[config.mk]
export PLATFORM = asap7
export DESIGN_NAME = direct_sound_fifo_flat
export DESIGN_NICKNAME = d
export VERILOG_FILES = /design/src/rtl/direct_sound_fifo_if.sv /design/src/rtl/direct_sound_fifo.sv /design/src/flat_wrapper.sv
export SDC_FILE = /design/constraint.sdc
export NUM_CORES = 1
export LEC_CHECK = 0
export BUFFER_PORTS_ARGS = -buffer_cell BUFx4_ASAP7_75t_R
export CORE_MARGIN = 3
export CORE_UTILIZATION = 66
export CORNER = BC
export DETAILED_ROUTE_END_ITERATION = 7
export GPL_TIMING_DRIVEN = 0
export PLACE_DENSITY = 0.86
export SLEW_MARGIN = 20
export SYNTH_ARGS = -nofsm -noshare
export SYNTH_HDL_FRONTEND = slang
export SYNTH_SLANG_ARGS = --single-unit
[constraint.sdc]
# times in ps, capacitances in fF
create_clock -name clock_16 -period 618 [get_ports clock_16]
set_input_delay 30.9 -clock clock_16 [delete_from_list [all_inputs] [get_ports clock_16]]
set_output_delay 30.9 -clock clock_16 [all_outputs]
set_load 1 [all_outputs]
[src/rtl/direct_sound_fifo_if.sv]
// Bus bundle between the Direct Sound FIFO and its surroundings: timer pulses, register
// writes, and the sample/status outputs toward the mixer and DMA engine.
interface direct_sound_fifo_if #(
  parameter int DEPTH_WORDS = 8
);
  localparam int LEVEL_W = $clog2(4 * DEPTH_WORDS) + 1;

  logic               timer0_ovf;
  logic               timer1_ovf;
  logic               timer_sel;
  logic               fifo_clr;
  logic               wr_en;
  logic [31:0]        wr_data;
  logic [7:0]         sample_out;
  logic               dma_req;
  logic [LEVEL_W-1:0] level;
  logic               full;
  logic               empty;
  logic               underflow;

  modport slave (
    input  timer0_ovf, timer1_ovf, timer_sel, fifo_clr, wr_en, wr_data,
    output sample_out, dma_req, level, full, empty, underflow
  );

  modport master (
    output timer0_ovf, timer1_ovf, timer_sel, fifo_clr, wr_en, wr_data,
    input  sample_out, dma_req, level, full, empty, underflow
  );
endinterface

[src/rtl/direct_sound_fifo.sv]
// Direct Sound channel FIFO: 32-bit word writes in, one PCM byte out per selected timer overflow.
// Build option DSOUND_HOLD_LAST_EN: hold the last sample on underflow instead of emitting silence.
module direct_sound_fifo #(
  parameter int DEPTH_WORDS = 8,
  parameter int DMA_THRESH  = 16
) (
  input  logic                  clock_16,
  input  logic                  reset,
  direct_sound_fifo_if.slave    bus
);

  localparam int CAP   = 4 * DEPTH_WORDS;
  localparam int RP_W  = $clog2(CAP);
  localparam int WP_W  = $clog2(DEPTH_WORDS);
  localparam int LVL_W = RP_W + 1;

  localparam logic [LVL_W-1:0] WR_LIMIT = LVL_W'(CAP - 4);
  localparam logic [LVL_W-1:0] THRESH   = LVL_W'(DMA_THRESH);

  logic [31:0]      mem [DEPTH_WORDS];
  logic [WP_W-1:0]  wr_ptr;
  logic [RP_W-1:0]  rd_ptr;
  logic [LVL_W-1:0] level_q;
  logic [7:0]       sample_q;
  logic             dma_q;
  logic             underflow_q;
  logic             full_q;
  logic             empty_q;

  logic             pop;
  logic             wr_ok;
  logic             pop_ok;
  logic             pop_under;
  logic             cross_down;
  logic [LVL_W-1:0] level_nxt;
  logic [31:0]      rd_word;
  logic [7:0]       rd_byte;

  // NOTE: every always_comb output gets a default first so no path leaves it unassigned
  // and a latch is never inferred.
  always_comb begin
    pop        = bus.timer_sel ? bus.timer1_ovf : bus.timer0_ovf;
    wr_ok      = bus.wr_en && (level_q <= WR_LIMIT);
    pop_ok     = pop && (level_q != '0);
    pop_under  = pop && (level_q == '0);

    level_nxt  = level_q;
    if (wr_ok)  level_nxt = level_nxt + LVL_W'(4);
    if (pop_ok) level_nxt = level_nxt - LVL_W'(1);

    cross_down = pop_ok && (level_q > THRESH) && (level_nxt <= THRESH);

    rd_word    = mem[rd_ptr[RP_W-1:2]];
    rd_byte    = rd_word[{rd_ptr[1:0], 3'b000} +: 8];
  end

  // NOTE: the sample storage has no reset; level and pointers alone decide which
  // entries are valid, so clearing the array would buy nothing.
  always_ff @(posedge clock_16) begin
    if (!reset && !bus.fifo_clr && wr_ok) begin
      mem[wr_ptr] <= bus.wr_data;
    end
  end

  // NOTE: state registers use non-blocking assignments so every flop samples pre-edge
  // values regardless of statement order.
  always_ff @(posedge clock_16) begin
    if (reset || bus.fifo_clr) begin
      wr_ptr      <= '0;
      rd_ptr      <= '0;
      level_q     <= '0;
      dma_q       <= 1'b0;
      underflow_q <= 1'b0;
      full_q      <= 1'b0;
      empty_q     <= 1'b1;
    end else begin
      if (wr_ok)  wr_ptr <= wr_ptr + WP_W'(1);
      if (pop_ok) rd_ptr <= rd_ptr + RP_W'(1);
      level_q     <= level_nxt;
      dma_q       <= cross_down;
      underflow_q <= pop_under;
      full_q      <= (level_nxt > WR_LIMIT);
      empty_q     <= (level_nxt == '0);
    end
  end

  // fifo_clr leaves the mixer's current sample alone; only reset forces silence.
  always_ff @(posedge clock_16) begin
    if (reset) begin
      sample_q <= 8'h00;
    end else if (!bus.fifo_clr) begin
      if (pop_ok) begin
        sample_q <= rd_byte;
      end else if (pop_under) begin
`ifdef DSOUND_HOLD_LAST_EN
        sample_q <= sample_q;
`else
        sample_q <= 8'h00;
`endif
      end
    end
  end

  assign bus.sample_out = sample_q;
  assign bus.dma_req    = dma_q;
  assign bus.level      = level_q;
  assign bus.full       = full_q;
  assign bus.empty      = empty_q;
  assign bus.underflow  = underflow_q;

endmodule

[src/flat_wrapper.sv]
// flat-port wrapper written by rule: the top's interface ports become plain ports
module direct_sound_fifo_flat 
#(
  parameter int DEPTH_WORDS = 8,
  parameter int DMA_THRESH  = 16
)
  (clock_16, reset, bus_timer0_ovf, bus_timer1_ovf, bus_timer_sel, bus_fifo_clr, bus_wr_en, bus_wr_data, bus_sample_out, bus_dma_req, bus_level, bus_full, bus_empty, bus_underflow);
  direct_sound_fifo_if #(.DEPTH_WORDS(DEPTH_WORDS)) bus_i ();
  input  logic clock_16;
  input  logic reset;
  input wire logic [$bits(bus_i.timer0_ovf)-1:0] bus_timer0_ovf;
  input wire logic [$bits(bus_i.timer1_ovf)-1:0] bus_timer1_ovf;
  input wire logic [$bits(bus_i.timer_sel)-1:0] bus_timer_sel;
  input wire logic [$bits(bus_i.fifo_clr)-1:0] bus_fifo_clr;
  input wire logic [$bits(bus_i.wr_en)-1:0] bus_wr_en;
  input wire logic [$bits(bus_i.wr_data)-1:0] bus_wr_data;
  output wire logic [$bits(bus_i.sample_out)-1:0] bus_sample_out;
  output wire logic [$bits(bus_i.dma_req)-1:0] bus_dma_req;
  output wire logic [$bits(bus_i.level)-1:0] bus_level;
  output wire logic [$bits(bus_i.full)-1:0] bus_full;
  output wire logic [$bits(bus_i.empty)-1:0] bus_empty;
  output wire logic [$bits(bus_i.underflow)-1:0] bus_underflow;
  assign bus_i.timer0_ovf = bus_timer0_ovf;
  assign bus_i.timer1_ovf = bus_timer1_ovf;
  assign bus_i.timer_sel = bus_timer_sel;
  assign bus_i.fifo_clr = bus_fifo_clr;
  assign bus_i.wr_en = bus_wr_en;
  assign bus_i.wr_data = bus_wr_data;
  assign bus_sample_out = bus_i.sample_out;
  assign bus_dma_req = bus_i.dma_req;
  assign bus_level = bus_i.level;
  assign bus_full = bus_i.full;
  assign bus_empty = bus_i.empty;
  assign bus_underflow = bus_i.underflow;
  direct_sound_fifo #(.DEPTH_WORDS(DEPTH_WORDS), .DMA_THRESH(DMA_THRESH)) u_core (.clock_16(clock_16), .reset(reset), .bus(bus_i));
endmodule
* Word-level counts from Yosys, hierarchy flattened
Memory sizes are Yosys's and may differ from the RTL's. A register that Yosys moved wholly into a read port is not among the register bits. Cells that the tools add are included.
Cells by class: $mul 0, add/sub/neg operators 4, shift operators 1, reduce and logical (&&, ||, !) cells 15, bitwise logic cells 1, order comparisons 4, eq/ne operators 0, muxes and demuxes 9, divide/modulo/power cells 0
Operators with widths (number):
- $shiftx A32 B6 Y8 | 1
- $mux W8 | 2
- $gt A6 B5 Y1 const B | 2
- $le A6 B5 Y1 const B | 2
- $logic_not A6 Y1 | 2
- $mux W6 | 2
- $logic_and A1 B1 Y1 | 7
- $add A6 B3 Y6 const B | 1
- $mux W3 | 2
- $reduce_bool A6 Y1 | 1
- $sub A6 B1 Y6 const B | 1
- $add A5 B1 Y5 const B | 1
- $add A3 B1 Y3 const B | 1
- $mux W1 | 3
- $logic_not A1 Y1 | 2
- $reduce_and A2 Y1 | 1
- $reduce_bool A2 Y1 | 1
- $logic_or A1 B1 Y1 | 1
- $not A1 Y1 | 1
Word-level totals: output and inout port bits 18, bits in latches 0, word-level logic and storage cells 43, bits in read-only memories 0, bits of input ports 39, memories kept 1, memory bits (writable) 256, register bits 26
Memory list:
- u_core.mem | depth 8, width 32, read ports 1, clocked after Yosys merged registers in 1, wr ports 1, RTL line direct_sound_fifo.sv:20 | logic [31:0] mem [DEPTH_WORDS];

* Longest topological paths before layout
Gate-level depths: netlist (run 1).
depth after elaboration 7, depth in mapped cells 9, depth with buffers taken out 6

* Least setup slack after synthesis (run 1)
OpenSTA, ideal clock, no wires.
path kind flip-flop to flip-flop, start point register (tool-made name), end point register u_core.sample_q[3] (netlist: u_core.bus.sample_out[3]), setup time 15.1 ps, path slack 412.8 ps, arrival time 190.0 ps, stages on the path, launching flop included 10, data required time 602.9 ps, path through DFFHQNx1 -> BUFx6f -> BUFx4f -> BUFx2 -> AND2x2 -> AO21x1 -> AO22x1 -> AOI221x1 -> AO221x1 -> AO22x2
RTL lines:
- to (signal assigned) | RTL line direct_sound_fifo.sv:93 | sample_q <= rd_byte;
- to (decl) | RTL line direct_sound_fifo.sv:24 | logic [7:0] sample_q;

==> results.md, run 1 <==
* Outcome: completed
* Detailed Place HPWL at between 2000 and 3000 microns
* CTS root buf: BUFx4
* Mapped Avg Cell Area at about 0.13 sq um
* Setup repair bufs after CTS at 0
* Worst hold path class: in2reg
* Gr ovfl total at 0
* Post-synthesis sequential area ratio at about 44%
* Yosys reg bits at approximately 290
* Arr. time, crit path at 305 ps
* Hold_ws at 6.68 ps
* Slew Viols, Final at 0
* M2 global-route usage at between 20% and 30%
* Iter 0 DRT Violations at ~270
* M3 Use GR at around 20%
* Nets@finish at approximately 1600
* Power per cell area at 7750 nW/um^2
* Final WS setup at 373 ps
* Filler instances at 1378
* Synthesized instance count at around 1400
* Die Area at between 500 and 600 sq um
* Clk buf depth at 3
* Via/cell ratio at 7.68
* Post-Synthesis Cell Area at roughly 190 sq um
* Vias in the first global route at around 12000
* Clock skew at around 4.9 ps
* Max IR drop VDD at ~2.8 mV
* M2 WL at approximately 1400 microns
* Ant diodes at 0
* Total GRT Usage at roughly a tenth
* Die height at about 23 microns
* Final Hold Viols at 0
* Starting Density at 67.8%
* M4 WL at 609 microns
* Number of library cell types mapped by synthesis at 39
* Fin Setup TNS at 0 ps
* Worst-Margin Slew at 65.7 ps
* Antenna-violating nets left at 0
* P_leak at roughly 140 nW
* Proportion of layout cells with a drive suffix above 1 at approximately 30%
* Critical path data required time at a little under 700 ps
* RSZ-0062 raised after global routing: no
* Ys Warns at 1
* Fmax at slightly above 4 GHz
* Area grow syn2layout at 11.9%
* Worst Reg-to-Reg Cells at 9
* H-tree level count at 2
* Port Buffers at 56
* Num ports at between 50 and 60
* First-pass GRT wire length at about 6500 microns
* Critical path peak fanout at 10
* Die Width at 22.9 microns
* Critical Path Start Type: flip-flop
* Area of placed instances at between 150 and 200 sq um
* Design Area, Final at ~210 sq um
* CTS clk-pin slew, worst paths at around 12 ps
* Global route hottest layer: M2
* Via count at ~13000
* CTS tree: built
* Drt first pass iters at 4
* GR Util M4 at under 10%
* Worst hold stages at 3
* Skew-Pair Late Insertion Delay at just over 70 ps
* Worst setup path class: reg2reg
* R2R Setup Slk at 373 ps
* CP endpoint kind: flip-flop
* Row cnt at 61
* CORE AREA at between 200 and 300 sq um
* Clk sinks at around 290
* Min Clock Period, post-route at around 240 ps
* Routed WL per cell at 2.49 microns
* Num CTS Buffers at 34
* Slew HR at roughly 79%
* Power Total at between 1.5 and 2 mW
* Worst slack, placed at between 300 and 400 ps
* Routed wl M3 at roughly 2100 microns
* DRC at 0
* Largest net degree at the start of global routing at 12
* WL final at between 4000 and 5000 microns
* Mapped Nets at between 1000 and 1500
* Max Cap Violations at 0
* Setup-failing EPs final at 0
* GP Congestion at between 0.6 and 0.7
* Crit share post-route at between 30% and 40%
## Yosys cell counts
library cell / instances / area [sq um]
BUFx12f: 1 / 0.262
AO221x1: 4 / 0.583
OAI21x1: 3 / 0.350
AO21x1: 357 / 31.2
AND5x1: 3 / 0.350
AOI21x1: 5 / 0.583
NAND2x1: 37 / 3.24
DFFHQNx1: 285 / 83.1
INVx2: 1 / 0.0583
NAND2x2: 1 / 0.146
AO22x1: 9 / 1.18
BUFx4f: 5 / 0.583
AND4x1: 2 / 0.204
BUFx6f: 32 / 4.67
AOI22x1: 25 / 3.65
INVx4: 1 / 0.0875
XNOR2x2: 5 / 0.802
NAND3x1: 1 / 0.160
NOR2x1: 264 / 23.1
AND3x1: 22 / 1.92
INVx1: 60 / 2.62
BUFx2: 53 / 3.86
OA211x2: 32 / 3.73
AOI211x1: 4 / 0.700
AND2x4: 1 / 0.146
NOR3x1: 3 / 0.481
OR3x1: 26 / 2.27
OR2x2: 2 / 0.175
XOR2x2: 2 / 0.321
BUFx3: 15 / 1.31
OA21x2: 7 / 0.714
AO33x2: 8 / 1.17
AO21x2: 1 / 0.102
AO211x2: 1 / 0.233
AO222x2: 4 / 0.700
AO22x2: 7 / 1.02
AND2x2: 112 / 9.80
AOI221x1: 8 / 1.63
OR4x1: 2 / 0.204
## per-stage QoR
step,instances,util [%]
2_1_floorplan,1411,-
3_3_place_gp,1589,71.1
3_5_place_dp,1589,71.1
4_1_cts,1715,75.8
5_1_grt,1715,75.8
6_report,1715,75.8
## path summary, 6_finish.rpt
kind	start	to
worst max-delay path	flip-flop	u_core.bus.sample_out[5]
worst min-delay path	bus_timer0_ovf	u_core.bus.underflow
worst max register to register	flip-flop	u_core.bus.sample_out[5]
worst min register to register	u_core.bus.sample_out[6]	u_core.bus.sample_out[6]
## timing repair
item,4_1_cts,5_1_grt
gates resized for setup,0,0
hold buffers,68,0
endpoints found under the hold margin,260,0
## logic make-up (layout without fill, tap and decap cells)
group	count (synthesis)	count (layout)	synth area share, %
AND/OR/NAND/NOR	476	476	22.5
flip-flops	285	285	44.3
AO/OA/AOI/OAI	475	475	25.4
XOR/XNOR	7	7	0.599
buffers and inverters	168	350	7.18
## critical path: stages, from the launching register on
cell and delay [ps]:
DFFHQNx1 35, BUFx3 20, INVx4 15, BUFx3 22
NOR2x1 25, BUFx3 30, AO22x1 24, AOI221x1 12
AO221x1 24, AO22x2 15
## routing by layer
| metal | share of wire [%] | up-vias |
|---|---|---|
| M1 | - | 5087 |
| M2 | 34 | 7066 |
| M3 | 48 | 901 |
| M4 | 14 | 120 |
| M5 | 3.8 | 4 |
| M6 | 0.12 | 0 |
| M7 | 0 | - |
## cell usage in the layout, fill, tap and decap left out, types with 25 or more instances in the layout
cell type / instances
AND2x2: 112
AO21x1: 357
AOI22x1: 25
BUFx2: 133
BUFx4: 61
BUFx6f: 32
BUFx8: 30
DFFHQNx1: 285
INVx1: 60
NAND2x1: 37
NOR2x1: 264
OA211x2: 32
OR3x1: 26
## state kept, by name, indices dropped and copies added, names as in the netlist, named ones only
register / flops
u_core.bus.level: 6
u_core.bus.empty: 1
u_core.bus.sample_out: 8
u_core.bus.dma_req: 1
u_core.mem: 256
u_core.rd_ptr: 5
u_core.bus.underflow: 1
u_core.bus.full: 1
u_core.wr_ptr: 3
## power breakdown
part | switching, mW | leakage (nW) | internal, mW | total (mW)
Clock | 0.249 | 6.67 | 0.315 | 0.564
Sequential | 0.0391 | 38.6 | 0.788 | 0.827
Combinational | 0.0903 | 96.1 | 0.144 | 0.235
Total | 0.378 | 141 | 1.25 | 1.63
## area by class of cell
class	instances	area [sq um]	area share [%]
clock buffers	57	8.03	3.83
clock inverters	1	0.0729	0.0347
flip-flops and latches	285	83.1	39.6
multi-input cells	958	90.9	43.3
well taps	122	3.56	1.70
repair buffers	124	10.7	5.09
inverters	62	2.77	1.32
plain buffers	106	10.7	5.09
(Power assumes the default switching activity.)
==> inputs of run 2 (changes only) <==
Settings changed: CORE_UTILIZATION 66 to 56, PLACE_DENSITY 0.86 to 0.78.
Clock period 618 ps to 200 ps, I/O delays scaled along.
==> results.md, run 2 (same netlist as run 1, synthesis figures left out) <==
* Starting Density at 57.6% (-10 points)
* Clk sinks at 285 (unchanged)
* RSZ-0062 raised after global routing: yes
* Vias in the first global route at 12761 (+5.2%)
* CTS root buf: BUFx4
* Fin Setup TNS at -3683 ps (-3683 ps)
* Net Sw Power at 1.28 mW (+240%)
* Die Area at 590 sq um (+13%)
* GR Util M4 at 3.75% (+0.85 points)
* CTS clk-pin slew, worst paths at 12 ps (about the same)
* Iter 0 DRT Violations at 369 (+35%)
* WL final at 5710 microns (+33%)
* Total GRT Usage at 10.0% (+0.48 points)
* Clock power frac at 33.0% (-1.7 points)
* Row cnt at 66 (+8.2%)
* Worst Hold Endpoint: u_core.mem[6][4]
* Power Total at 5.20 mW (+220%)
* Antenna-violating nets left at 0 (unchanged)
* Worst-Margin Slew at 61.6 ps (-4.14 ps)
* Min Clock Period, post-route at 233 ps (-11.6 ps)
* Final Hold Viols at 0 (unchanged)
* Utilization after layout at 77.3% (+1.4 points)
* Worst hold path class: in2reg
* Die height at 24.3 microns (+6.3%)
* Seq pwr share at 50.1% (-0.8 points)
* GP Congestion at 0.587 (-2.7%)
* CTS tree: built
* Power per cell area at 20700 nW/um^2 (+170%)
* Max Cap Violations at 0 (unchanged)
* Arr. time, crit path at 299 ps (-6 ps)
* Most common cell after layout, fill and taps aside: AO21x1
* Area of placed instances at 197 sq um (+0.25%)
* DRC at 0 (unchanged)
* Worst slack, placed at -44.6 ps (-422 ps)
* Critical Path Start Type: flip-flop
* Gr ovfl total at 0 (unchanged)
* Most frequent cells in the layout: AO21x1, DFFHQNx1, NOR2x2, BUFx2, AND2x2
* Ant diodes at 0 (unchanged)
* CP endpoint kind: flip-flop
* CORE AREA at 325 sq um (+18%)
* Proportion of layout cells with a drive suffix above 1 at 48.5% (+19 points)
* Biggest register: u_core.mem
* P_leak at 201 nW (+42%)
* Routed WL per cell at 3.05 microns (+22%)
* M3 Use GR at 19.5% (-0.15 points)
* Global route hottest layer: M2
* Outcome: complete, but fails checks
* Port Buffers at 56 (unchanged)
* Skew-Pair Late Insertion Delay at 71 ps (about the same)
* Critical path peak fanout at 10 (unchanged)
* Slew Viols, Final at 0 (unchanged)
* Area grow syn2layout at 34.1%
* Die Width at 24.3 microns (+6.3%)
* H-tree level count at 2 (unchanged)
* Worst Reg-to-Reg Cells at 9 (unchanged)
* R2R Setup Slk at -33 ps (-406 ps)
* Critical path data required time at 266 ps (-413 ps)
* First-pass GRT wire length at 7460 microns (+15%)
* Worst hold start: bus_wr_data[4]
* Largest net degree at the start of global routing at 12 (unchanged)
* Detailed Place HPWL at 3140 microns (+5.0%)
* Setup-failing EPs final at 264 (+264)
* Num CTS Buffers at 34 (unchanged)
* Drt first pass iters at 4 (unchanged)
* Worst hold stages at 5 (+2)
* P_int at 3.92 mW (+210%)
* Worst setup path class: reg2reg
* Max reg flops at 256 (unchanged)
* Clock skew at 5.24 ps (+0.359 ps)
* Via count at 14965 (+14%)
* Failing checks: negative setup slack
* Max IR drop VDD at 6.45 mV (+130%)
* Crit share post-route at 117% (+77 points)
* Clk buf depth at 3 (unchanged)
* Fmax at 4.29 GHz (+5.0%)
* RR Endpoint: u_core.bus.sample_out[5]
* Slew HR at 80.8% (+1.3 points)
* Design Area, Final at 251 sq um (+20%)
* Comb pwr share at 16.9% (+2.5 points)
* M2 global-route usage at 23.2% (+2.3 points)
* Switching part of the total at 24.6% (+1.4 points)
* Num ports at 57 (unchanged)
* Via/cell ratio at 8.00 (+4.1%)
* Nets@finish at 1758 (+9.2%)
* Final WS setup at -33.2 ps (-406 ps)
## run 2: cell count changes in the layout (fill, tap and decap cells not counted), sizes merged
cell,before,now
BUF,287,432
AND2,113,114
## run 2: stage by stage
step	std cells	hold WS, ps
3_5_place_dp	1599	36.4
3_3_place_gp	1599	36.5
4_1_cts	1828	0.700
5_1_grt	1871	0.962
6_report	1871	3.19
2_1_floorplan	1411	13.6
## run 2: layout make-up
class / count / area [sq um]
Fill cell: 1267 / 73.9
Sequential cell: 285 / 83.1
Clock buffer: 55 / 7.71
Multi-Input combinational cell: 959 / 105
Buffer: 103 / 18.5
Timing Repair Buffer: 274 / 30.4
Tap cell: 132 / 3.85
Clock inverter: 1 / 0.0729
Inverter: 62 / 2.80
## run 2: routing by layer
metal	up-vias	routed length, microns
M2	8035	1800
M6	0	2
M3	1394	2760
M4	154	929
M7	-	0
M1	5380	-
M5	2	210
## run 2: power groups by stage
stage                     sequential [mW]  clock (mW)  combinational [mW]
after floorplan                      2.61           0               0.583
after global placement               2.62           0               0.687
after detailed placement             2.62           0               0.692
after CTS                            2.57        1.70               0.789
after global routing                 2.61        1.77               0.904
final                                2.61        1.72               0.878
## run 2: repair_timing
| action | in CTS | in global routing |
|---|---|---|
| setup endpoints to repair | 270 | 269 |
| cloned | 31 | 20 |
| gates resized for setup | 276 | 286 |
| hold buffers | 109 | 0 |
| hold endpoints to repair | 274 | 0 |
| pin swaps | 20 | 23 |
| setup buffers | 34 | 33 |
## run 2: how the worst max path moves through the flow
stage | slack [ps] | end
finish | -33 | u_core.bus.sample_out[5]
global route | -31 | u_core.bus.sample_out[5]
CTS | -25 | u_core.bus.sample_out[5]
detailed placement | -45 | u_core.bus.sample_out[7]
global placement | -45 | u_core.bus.sample_out[7]
floorplan | -0.2 | u_core.mem[1][10]
## run 2: worst max-delay path, cell delays in order, from the launching register on
cell and delay [ps]:
DFFHQNx1 39, BUFx6f 19, BUFx12f 17, BUFx4f 18
AND2x2 19, AO21x1 15, AOI22x1 12, AO33x2 36
AO221x1 25, AO22x2 19
==> inputs of run 3 (changes only) <==
Settings changed: SKIP_CTS_REPAIR_TIMING set to 1.
==> results.md, run 3 (same netlist as run 1, synthesis figures left out) <==
* Outcome: complete, but fails checks
* Failing checks: negative setup slack
* Num ports at 57 (unchanged)
* Min Clock Period, post-route at 235 ps (+1.71 ps)
* Die Width at 24.3 microns (unchanged)
* WL final at 5700 microns (-0.12%)
* M4 WL at 986 microns (+6.1%)
* Slew Viols, Final at 0 (unchanged)
* Vias in the first global route at 11581 (-9.2%)
* H-tree level count at 2 (unchanged)
* Worst setup path class: reg2reg
* Nets@finish at 1770 (+0.68%)
* Utilization after layout at 77.5% (+0.17 points)
* Drt first pass iters at 5 (+1)
* Antenna-violating nets left at 0 (unchanged)
* Via/cell ratio at 8.15 (+1.9%)
* Worst hold path class: in2reg
* Critical Path, Cell by Cell: BUFx6f -> BUFx12f -> BUFx3 -> AND2x2 -> AO21x1 -> AOI22x1 -> AO33x2 -> AO221x1 -> AO22x2
* P_leak at 202 nW (+0.47%)
* Slew HR at 80.1% (-0.67 points)
* Largest net degree at the start of global routing at 12 (unchanged)
* Fmax at 4.26 GHz (-0.73%)
* CP endpoint kind: flip-flop
* Arr. time, crit path at 302 ps (+3 ps)
* Worst path max stage delay at 39 ps (about the same)
* CTS root buf: BUFx4
* Routed WL per cell at 3.03 microns (-0.76%)
* Clk buf depth at 3 (unchanged)
* Iter 0 DRT Violations at 379 (+2.7%)
* Proportion of layout cells with a drive suffix above 1 at 47.7% (-0.79 points)
* Most frequent cells in the layout: AO21x1, DFFHQNx1, NOR2x2, BUFx2, AND2x2
* Critical path data required time at 267 ps (about the same)
* Worst-Margin Slew at 63.7 ps (+2.13 ps)
* Port Buffers at 56 (unchanged)
* Num CTS Buffers at 34 (unchanged)
* Max layer used: M7
* Die height at 24.3 microns (unchanged)
* CTS clk-pin slew, worst paths at 12 ps (about the same)
* Starting Density at 57.6% (unchanged)
* Hold_ws at 1.56 ps (-1.63 ps)
* Final WS setup at -35.0 ps (-1.71 ps)
* Filler instances at 1263 (-0.32%)
* Total GRT Usage at 8.95% (-1.1 points)
* GP Congestion at 0.587 (unchanged)
* Crit share post-route at 117% (+0.85 points)
* DRC at 0 (unchanged)
* Clock skew at 5.06 ps (-0.180 ps)
* CTS tree: built
* Critical Path Start Type: flip-flop
* Skew-Pair Late Insertion Delay at 71 ps (about the same)
* Biggest register: u_core.mem
* Most common cell after layout, fill and taps aside: AO21x1
* Crit-path slowest cell: DFFHQNx1
* Final Hold Viols at 0 (unchanged)
* Critical path peak fanout at 10 (unchanged)
* Power Total at 5.19 mW (-0.16%)
* Clk sinks at 285 (unchanged)
* Ant diodes at 0 (unchanged)
* CORE AREA at 325 sq um (unchanged)
* Max IR drop VDD at 6.00 mV (-7.0%)
* Power per cell area at 20600 nW/um^2 (-0.39%)
* Gr ovfl total at 0 (unchanged)
* Die Area at 590 sq um (unchanged)
* Max reg flops at 256 (unchanged)
* RSZ-0062 raised after global routing: yes
* M2 WL at 1790 microns (-1.1%)
* Max Cap Violations at 0 (unchanged)
* Routed wl M3 at 2720 microns (-1.4%)
* Row cnt at 66 (unchanged)
* Area grow syn2layout at 34.4%
* Via count at 15341 (+2.5%)
* Detailed Place HPWL at 3140 microns (unchanged)
* First-pass GRT wire length at 6680 microns (-10%)
* Setup-failing EPs final at 268 (+1.5%)
## run 3: cell count changes in the layout (fill, tap and decap cells not counted), sizes merged
cell  previous run  this run
BUF            432       444
## run 3: power breakdown
| part | internal (mW) | leakage, nW | switching [mW] | total, mW |
|---|---|---|---|---|
| clock network | 0.939 | 6.41 | 0.783 | 1.72 |
| registers | 2.43 | 38.7 | 0.171 | 2.60 |
| logic | 0.542 | 157 | 0.326 | 0.868 |
| total | 3.91 | 202 | 1.28 | 5.19 |
## run 3: area by class of cell
class,instances,area (sq um),area share [%]
timing repair buffer,285,32.9,13.1
tap,132,3.85,1.53
multi-input combinational,959,104,41.1
sequential,285,83.1,33.0
buffer,104,17.8,7.08
inverter,62,2.81,1.12
clock inverter,1,0.0729,0.0289
clock buffer,55,7.71,3.06
## run 3: worst paths after layout
kind | cells after the start | slack [ps] | start | end
max reg2reg | 9 | -35 | flip-flop | u_core.bus.sample_out[7]
max | 9 | -35 | flip-flop | u_core.bus.sample_out[7]
min reg2reg | 2 | 45 | u_core.bus.sample_out[6] | u_core.bus.sample_out[6]
min | 5 | 2 | bus_wr_data[8] | u_core.mem[5][8]
## run 3: worst max-delay path, delay by kind of cell (launching register included)
kind	cells	cell delay [ps]
AO/OA/AOI/OAI	5	104
buffers and inverters	3	59
flip-flops	1	39
AND/OR/NAND/NOR	1	19
## run 3: metrics by stage
| stage | TNS [ps] | setup WS [ps] | area [sq um] | std cells |
|---|---|---|---|---|
| 6_report | -3805 | -35.0 | 252 | 1883 |
| 5_1_grt | -4616 | -33.2 | 252 | 1883 |
| 4_1_cts | -4891 | -41.6 | 205 | 1655 |
| 3_5_place_dp | -5444 | -44.6 | 197 | 1599 |
| 3_3_place_gp | -4611 | -45.1 | 197 | 1599 |
| 2_1_floorplan | -18.7 | -0.216 | 188 | 1411 |
## run 3: routing by layer
| layer | up-vias | track usage, % |
|---|---|---|
| M1 | 5405 | - |
| M2 | 8235 | 21.5 |
| M3 | 1503 | 17.0 |
| M4 | 192 | 3.28 |
| M5 | 4 | 1.86 |
| M6 | 2 | 0 |
| M7 | - | 0 |
